File: src/rtl/score_round_ctrl.sv
// rtl/score_round_ctrl.sv - session controller with round-robin arbitration over a shared score-update path
module score_round_ctrl #(
    parameter int NPLAYER  = 4,
    parameter int MAXSCORE = 31,
    parameter int NSAMPLE  = 64
) (
    input  logic                 CLK,
    input  logic                 RST,
    input  logic                 CFG_WE,
    input  logic [7:0]           CFG_LOW,
    input  logic [7:0]           CFG_HIGH,
    input  logic                 START,
    input  logic [NPLAYER-1:0]   REQ,
    input  logic [8*NPLAYER-1:0] DATAi,
    output logic [NPLAYER-1:0]   GNTo,
    output logic [8*NPLAYER-1:0] SCOREo,
    output logic                 BUSYo,
    output logic                 DONEo,
    output logic [1:0]           WINNERo,
    output logic [6:0]           COUNTo
);

    localparam logic [7:0] MAX8 = 8'(MAXSCORE);
    localparam logic [6:0] NS7  = 7'(NSAMPLE);

    typedef enum logic [1:0] {S_IDLE, S_RUN, S_DONE} state_t;

    state_t      r_state;
    logic [7:0]  r_low;
    logic [7:0]  r_high;
    logic [7:0]  r_score [NPLAYER];
    logic [6:0]  r_count;
    logic [1:0]  r_ptr;
    logic [1:0]  r_winner;

    logic        w_hit;
    logic [1:0]  w_gidx;
    logic [1:0]  w_idx;
    logic [7:0]  w_d;
    logic [7:0]  w_s;
    logic [7:0]  w_new;
    logic [6:0]  w_new_count;
    logic [1:0]  w_best;
    logic [7:0]  w_best_val;
    logic [7:0]  w_val;

    // Rotating priority search starting at r_ptr; the first requester found wins.
    always_comb begin
        w_hit  = 1'b0;
        w_gidx = 2'd0;
        w_idx  = 2'd0;
        if (r_state == S_RUN) begin
            for (int k = 0; k < NPLAYER; k++) begin
                w_idx = r_ptr + 2'(k);
                if (!w_hit && REQ[w_idx]) begin
                    w_hit  = 1'b1;
                    w_gidx = w_idx;
                end
            end
        end
        GNTo = w_hit ? (NPLAYER'(1) << w_gidx) : '0;
    end

    always_comb begin
        w_d = DATAi[8*w_gidx +: 8];
        w_s = r_score[w_gidx];
        if (w_d >= r_high)
            w_new = (w_s >= MAX8 - 8'd1) ? MAX8 : w_s + 8'd2;
        else if ((w_d > r_low) && (w_d < r_high))
            w_new = (w_s >= MAX8) ? MAX8 : w_s + 8'd1;
        else
            w_new = (w_s != 8'd0) ? w_s - 8'd1 : 8'd0;
        w_new_count = r_count + 7'd1;
    end

    // Leader including this edge's update; strict '>' keeps ties on the lowest index.
    always_comb begin
        w_best     = 2'd0;
        w_best_val = (w_gidx == 2'd0) ? w_new : r_score[0];
        w_val      = 8'd0;
        for (int i = 1; i < NPLAYER; i++) begin
            w_val = (2'(i) == w_gidx) ? w_new : r_score[i];
            if (w_val > w_best_val) begin
                w_best_val = w_val;
                w_best     = 2'(i);
            end
        end
    end

    always_comb begin
        for (int i = 0; i < NPLAYER; i++)
            SCOREo[8*i +: 8] = r_score[i];
    end

    assign BUSYo   = (r_state == S_RUN);
    assign DONEo   = (r_state == S_DONE);
    assign WINNERo = r_winner;
    assign COUNTo  = r_count;

    always_ff @(posedge CLK or posedge RST) begin
        if (RST) begin
            r_state  <= S_IDLE;
            r_low    <= 8'd0;
            r_high   <= 8'd0;
            r_count  <= 7'd0;
            r_ptr    <= 2'd0;
            r_winner <= 2'd0;
            for (int i = 0; i < NPLAYER; i++)
                r_score[i] <= 8'd0;
        end else begin
            case (r_state)
                S_IDLE, S_DONE: begin
                    if (r_state == S_IDLE && CFG_WE) begin
                        r_low  <= CFG_LOW;
                        r_high <= CFG_HIGH;
                    end
                    if (START) begin
                        r_state <= S_RUN;
                        r_count <= 7'd0;
                        r_ptr   <= 2'd0;
                        for (int i = 0; i < NPLAYER; i++)
                            r_score[i] <= 8'd0;
                    end
                end
                S_RUN: begin
                    if (w_hit) begin
                        r_score[w_gidx] <= w_new;
                        r_count         <= w_new_count;
                        r_ptr           <= w_gidx + 2'd1;
                        if (w_new == MAX8) begin
                            r_state  <= S_DONE;
                            r_winner <= w_gidx;
                        end else if (w_new_count == NS7) begin
                            r_state  <= S_DONE;
                            r_winner <= w_best;
                        end
                    end
                end
                default: r_state <= S_IDLE;
            endcase
        end
    end

endmodule

File: config.mk
export PLATFORM = asap7
export DESIGN_NAME = score_round_ctrl
export DESIGN_NICKNAME = d
export VERILOG_FILES = /design/src/rtl/score_round_ctrl.sv
export SDC_FILE = /design/constraint.sdc
export NUM_CORES = 1
export LEC_CHECK = 0
export BUFFER_PORTS_ARGS = -buffer_cell BUFx2_ASAP7_75t_R
export CAP_MARGIN = 25
export CORE_ASPECT_RATIO = 1.25
export CORE_MARGIN = 1.5
export CORE_UTILIZATION = 48
export CORNER = BC
export DETAILED_ROUTE_END_ITERATION = 7
export GPL_TIMING_DRIVEN = 1
export HOLD_SLACK_MARGIN = 6.0
export PLACE_DENSITY = 0.83
export SLEW_MARGIN = 20
export SYNTH_ARGS = -nofsm -noshare
export SYNTH_HDL_FRONTEND = slang
export SYNTH_SLANG_ARGS = --single-unit
File: constraint.sdc
# times in ps, capacitances in fF
create_clock -name CLK -period 720 [get_ports CLK]
set_clock_uncertainty 20 [all_clocks]
set_input_delay 36 -clock CLK [delete_from_list [all_inputs] [get_ports CLK]]
set_output_delay 36 -clock CLK [all_outputs]
set_load 2 [all_outputs]
==> reports/qor.yml, run 1 <==
logic_synthesis:
  ys_ff_latch: 61
  netlist-cell-type-count: 49
  postSynth.asyncResetShare_pct: 100
  synth_seq_area_share_pct: 22.8
  yosysWarnings: 1
  avgSynthCellArea_um2: 0.124
  synth_top_area_share_pct: 22.8
  synthCells: 815
  synth_area_um2: 101
  post-synth-top-area-cell: "DFFASRHQNx1"
  synth_ff_type: "DFFASRHQNx1"
  synth.area.top_cells: "DFFASRHQNx1, OA21x2, AO21x1"
critical_path:
  crit_path_top_delay_cell: "DFFASRHQNx1"
  path_class: "reg -> reg"
  reg2reg_depth: 29
  cpMostUsedCell: "OR4x1"
  critPathMaxStageDelay_ps: 55
  worst_ep_required_time_ps: 745
  start_kind: "flip-flop"
  r2r-start: "r_ptr[1]"
  r2r-end: "WINNERo[0]"
  critPathArrivalTime_ps: 783
  r2r_setup_slack_ps: -38
  crit_fanout: 6
  end_kind: "flip-flop"
timing:
  rsz0062_at_grt: "yes"
  hold_viol: 0
  setup_violations: 2
  timing.slew.headroom_pct: 23.9
  fmax_mhz: 1320
  worstMarginPinSlew_ps: 244
  layout_setup_ws_ps: -37.6
  fin_crit_ps: 758
  period_share_pct: 105
  holdWs_ps: 4.60
  slew_viol_final: 0
  setup-tns-final_ps: -66.1
layout:
  fin_nets: 1221
  syn_to_final_growth_pct: 31.5
  drive_gt1_share_pct: 50.3
  final_cell_mix: "BUFx3, BUFx2, INVx1"
  fill_cells: 989
  layout_commonest_cell: "BUFx3"
  insertedDiodeCount: 0
  utilization_pct: 64.5
detailed_routing:
  avgViaCountPerCell: 7.65
  drc: 0
  drt_pass1_iterations: 4
  wl_m2_um: 904
  wire_per_inst_um: 2.37
  drtIter0Drc: 251
  dr_wl_m3_um: 1650
  ant_nets: 0
  wl_m4_um: 376
  drt-total-wl_um: 3060
  vias: 9853
clocking:
  clock-sinks: 61
  cts_tree: "done"
  clk_latency_ps: 49
  root_buffer: "BUFx4"
  clkTransAtPathRegs_ps: 19
  cts_made_buffers: 9
  htreeDepth: 3
  clk_path_buf_depth: 2
global_routing:
  grt_pass1_wl_um: 4550
  first_global_vias: 8886
  grt_remaining_overflow: 0
  grt_max_degree: 62
  grt_usage_pct: 11.4
floorplan:
  core_area_um2: 206
  die_h_um: 19.2
  die-width_um: 16.0
  num_io_pins: 103
  rows: 59
  start_util_pct: 49.0
  dieArea_um2: 308
run_status:
  violations: "negative setup slack"
  run_status: "finished, violations left"
placement:
  portBuffers: 102
  dpl.hpwl_um: 2370
  gp_congestion: 0.610
hold_path:
  hold_path.class: "in -> async"
flow_run:
  cap_violations: 0
-- area by class of cell --
cell class / count / area, µm² / area share [%]
clock buffer: 10 / 1.09 / 0.821
inverter: 77 / 3.43 / 2.57
tap: 118 / 3.44 / 2.58
multi-input combinational: 629 / 71.4 / 53.6
timing repair buffer: 326 / 27.2 / 20.5
clock inverter: 6 / 0.758 / 0.569
sequential: 61 / 23.1 / 17.4
tie: 61 / 2.67 / 2.00
-- per-layer routing --
metal  GRT usage [%]  share of wire (%)  vias to the layer above
M6                 0                  0                        0
M2              22.0                 30                     5303
M7                 0                  0                        -
M4              3.19                 12                      101
M5              3.04                4.0                        0
M3              26.6                 54                      798
M1                 -                  -                     3651
-- metrics by stage --
step	instances	instance area [µm²]	setup WS (ps)
finish	1288	133	-37.6
CTS	1275	131	-28.2
global route	1288	133	-53.8
detailed placement	1204	125	-31.8
floorplan	875	104	-44.6
global placement	1204	125	-27.7
-- flip-flops by register name, indices dropped and copies added, names as in the netlist --
register and cells:
r_low 8, r_high 8, r_ptr 2, r_state 2, COUNTo 7, WINNERo 2, SCOREo 32
-- kinds of logic (layout without fill, tap and decap cells) --
group / Yosys count / in the layout / synth area share (%)
adders and majority gates: 8 / 8 / 1.04
and+or+nand+nor: 290 / 290 / 27.6
DFF: 61 / 61 / 22.8
other: 1 / 61 / 0.0432
AOI/OAI and AO/OA: 309 / 309 / 37.8
buffers and inverters: 124 / 419 / 7.20
xor gates and xnor gates: 22 / 22 / 3.51
-- worst max-delay path by stage --
stage | from | endpoint | slack (ps)
floorplan | r_ptr[1] | WINNERo[0] | -45
global placement | r_ptr[1] | WINNERo[0] | -28
detailed placement | r_ptr[1] | WINNERo[0] | -32
CTS | r_ptr[1] | WINNERo[0] | -28
global route | r_ptr[1] | WINNERo[0] | -54
finish | r_ptr[1] | WINNERo[0] | -38
-- Yosys cell counts (2+ instances only) --
master,count
OAI21x1,36
AND4x2,2
OR3x1,34
OA33x2,2
NAND2x1,62
AOI22x1,14
OR2x2,15
XOR2x2,3
NAND2x2,2
AOI211x1,5
OA22x2,3
OA31x2,14
NOR2x1,20
XNOR2x2,17
BUFx3,8
AND2x2,44
INVx1,76
OA21x2,66
BUFx6f,5
AO32x1,19
OA221x2,2
AND3x1,33
AND3x2,2
OR3x2,4
AO21x1,64
OA211x2,33
OR5x1,2
XNOR2x1,2
AOI21x1,9
AO221x1,7
AO31x2,8
NAND3x1,7
AO211x2,6
OAI22x1,14
MAJx2,8
DFFASRHQNx1,61
NOR3x1,10
AOI221x1,2
BUFx2,34
AND4x1,30
AO22x1,3
OR4x1,20
-- critical path, delay by kind of cell, from the launching register on --
family	cells	cell delay [ps]
AO/OA/AOI/OAI	14	311
flip-flops	1	55
AND/OR/NAND/NOR	11	285
buffers and inverters	4	78
-- timing repair --
action / in CTS / in global routing
hold buffers: 51 / 0
gates resized for setup: 2 / 13
setup buffers: 4 / 11
pin swaps: 1 / 18
gates cloned: 0 / 2
setup endpoints to repair: 2 / 2
hold endpoints to repair: 18 / 0
Power of run 1 is left out: the tool's default activity adds up to more than one toggle a clock period on the data nets, which glitch-free logic cannot reach.
==> run 2: changes to the inputs <==
--- a/config.mk
+++ b/config.mk
@@ -7,5 +7,4 @@
 export LEC_CHECK = 0
 export BUFFER_PORTS_ARGS = -buffer_cell BUFx2_ASAP7_75t_R
-export CAP_MARGIN = 25
 export CORE_ASPECT_RATIO = 1.25
 export CORE_MARGIN = 1.5
==> constraint.sdc (replaced) <==
# times in ps, capacitances in fF
create_clock -name CLK -period 720 [get_ports CLK]
set_clock_uncertainty 20 [all_clocks]
set_input_delay 108 -clock CLK [delete_from_list [all_inputs] [get_ports CLK]]
set_output_delay 108 -clock CLK [all_outputs]
set_load 2 [all_outputs]
==> run 2 against run 1 <==
Effect of this change: the run still ends with negative setup slack unresolved; sequential share of layout area rose by 0.052 points; register-to-register slack worse by 4 ps; worst hold slack improved by 15 ps; routed wire length down 2.1%; critical endpoint unchanged; highest routed layer is now M7.
==> reports/qor.yml, run 2 (same netlist as run 1, synthesis figures left out) <==
layout:
  utilization_pct: 64.3  # -0.19 points
  final_cell_mix: "BUFx3, BUFx2, INVx1"
  largest_reg_flops: 32  # unchanged
  fin_nets: 1206  # -1.2%
  multi_input_comb_area_um2: 71.4  # unchanged
  stdcell_area_um2: 133  # -0.30%
  insertedDiodeCount: 0  # unchanged
  fill_cells: 1009  # +2.0%
  syn_to_final_growth_pct: 31.1
  drive_gt1_share_pct: 49.7  # -0.69 points
  layout_commonest_cell: "BUFx3"
  seq_area_um2: 23.1  # unchanged
hold_path:
  hold_end: "COUNTo[6]"
  hold_path.class: "reg -> reg"
  whs_path_depth: 1
  min_from: "COUNTo[6]"
critical_path:
  crit_fanout: 6  # unchanged
  r2r-start: "r_ptr[1]"
  start_kind: "input port"
  reg2reg_depth: 31  # +6.9%
  worst_ep_required_time_ps: 744  # about the same
  critPathArrivalTime_ps: 794  # +11 ps
  r2r_setup_slack_ps: -42  # -4 ps
  path_class: "in -> reg"
  end_kind: "flip-flop"
  crit_path_top_delay_cell: "OR4x1"
  r2r-end: "WINNERo[0]"
  critPathMaxStageDelay_ps: 38  # -17 ps
floorplan:
  dieArea_um2: 308  # unchanged
  die-width_um: 16.0  # unchanged
  num_io_pins: 103  # unchanged
  rows: 59  # unchanged
  core_area_um2: 206  # unchanged
  start_util_pct: 49.0  # unchanged
  die_h_um: 19.2  # unchanged
timing:
  timing.slew.headroom_pct: 25.3  # +1.4 points
  fin_crit_ps: 769  # +11.8 ps
  setup-tns-final_ps: -91.0  # -24.9 ps
  slew_viol_final: 0  # unchanged
  layout_setup_ws_ps: -49.4  # -11.8 ps
  rsz0062_at_grt: "yes"
  worstMarginPinSlew_ps: 239  # -4.62 ps
  fmax_mhz: 1300  # -1.5%
  period_share_pct: 107  # +1.6 points
  hold_viol: 0  # unchanged
  setup_violations: 2  # unchanged
  holdWs_ps: 19.2  # +14.6 ps
clocking:
  clk_latency_ps: 49  # about the same
  clkTransAtPathRegs_ps: 17  # -2 ps
  cts_tree: "done"
  root_buffer: "BUFx4"
  cts_made_buffers: 9  # unchanged
  clk_path_buf_depth: 2  # unchanged
  cts_hold_buf: 0  # -100%
  clock-sinks: 61  # unchanged
  htreeDepth: 3  # unchanged
detailed_routing:
  vias: 9875  # +0.22%
  drtIter0Drc: 201  # -20%
  drc: 0  # unchanged
  drt_pass1_iterations: 4  # unchanged
  wire_per_inst_um: 2.35  # -0.86%
  drt-total-wl_um: 2990  # -2.1%
  avgViaCountPerCell: 7.76  # +1.5%
  ant_nets: 0  # unchanged
placement:
  place_area_um2: 128  # +2.5%
  dpl.hpwl_um: 2430  # +2.5%
  portBuffers: 102  # unchanged
  gp_congestion: 0.620  # +1.6%
global_routing:
  grt_remaining_overflow: 0  # unchanged
  grt_usage_pct: 11.3  # -0.082 points
  grt_max_degree: 62  # unchanged
  first_global_vias: 8821  # -0.73%
  grt_pass1_wl_um: 4510  # -0.92%
flow_run:
  cap_violations: 0  # unchanged
run_status:
  violations: "negative setup slack"
  run_status: "finished, violations left"
-- run 2: metrics by stage --
step / instances / worst slack [ps]
after floorplan: 875 / -92.6
after global placement: 1237 / -90.7
after detailed placement: 1237 / -97.7
after CTS: 1265 / -38.2
after global routing: 1272 / -56.2
final: 1272 / -49.4
-- run 2: critical path, delay by kind of cell --
kind	cells	cell delay, ps
compound gates	14	315
simple gates	12	287
buf+inv	5	77
-- run 2: metal layers --
metal	routed length (µm)	up-vias	GRT usage [%]
M2	883	5241	22.3
M7	7	-	0.242
M4	385	133	3.06
M5	133	2	3.49
M3	1580	876	25.6
M1	-	3621	-
M6	0	2	0
-- run 2: timing repair --
item                       CTS  global route
pin swaps                   38            36
setup buffers               12             7
gates resized for setup     14             4
setup endpoints to repair    2             2
cloned                       1             0
-- run 2: how the worst max path moves through the flow --
stage,end,slack (ps),startpoint,cells after the start
floorplan,WINNERo[0],-93,REQ[0],30
global placement,WINNERo[0],-91,REQ[0],31
detailed placement,WINNERo[0],-98,REQ[0],31
CTS,WINNERo[0],-38,REQ[0],30
global route,WINNERo[0],-56,REQ[0],31
finish,WINNERo[0],-49,REQ[0],31
-- run 2: cell type report --
type                       instances  area share [%]
inverter                          77            2.58
multi-input combinational        629            53.8
tie                               61            2.01
sequential                        61            17.4
timing repair buffer             311            20.3
clock inverter                     2           0.143
tap                              118            2.59
clock buffer                      13            1.19
Power of run 2 is left out for the same reason.
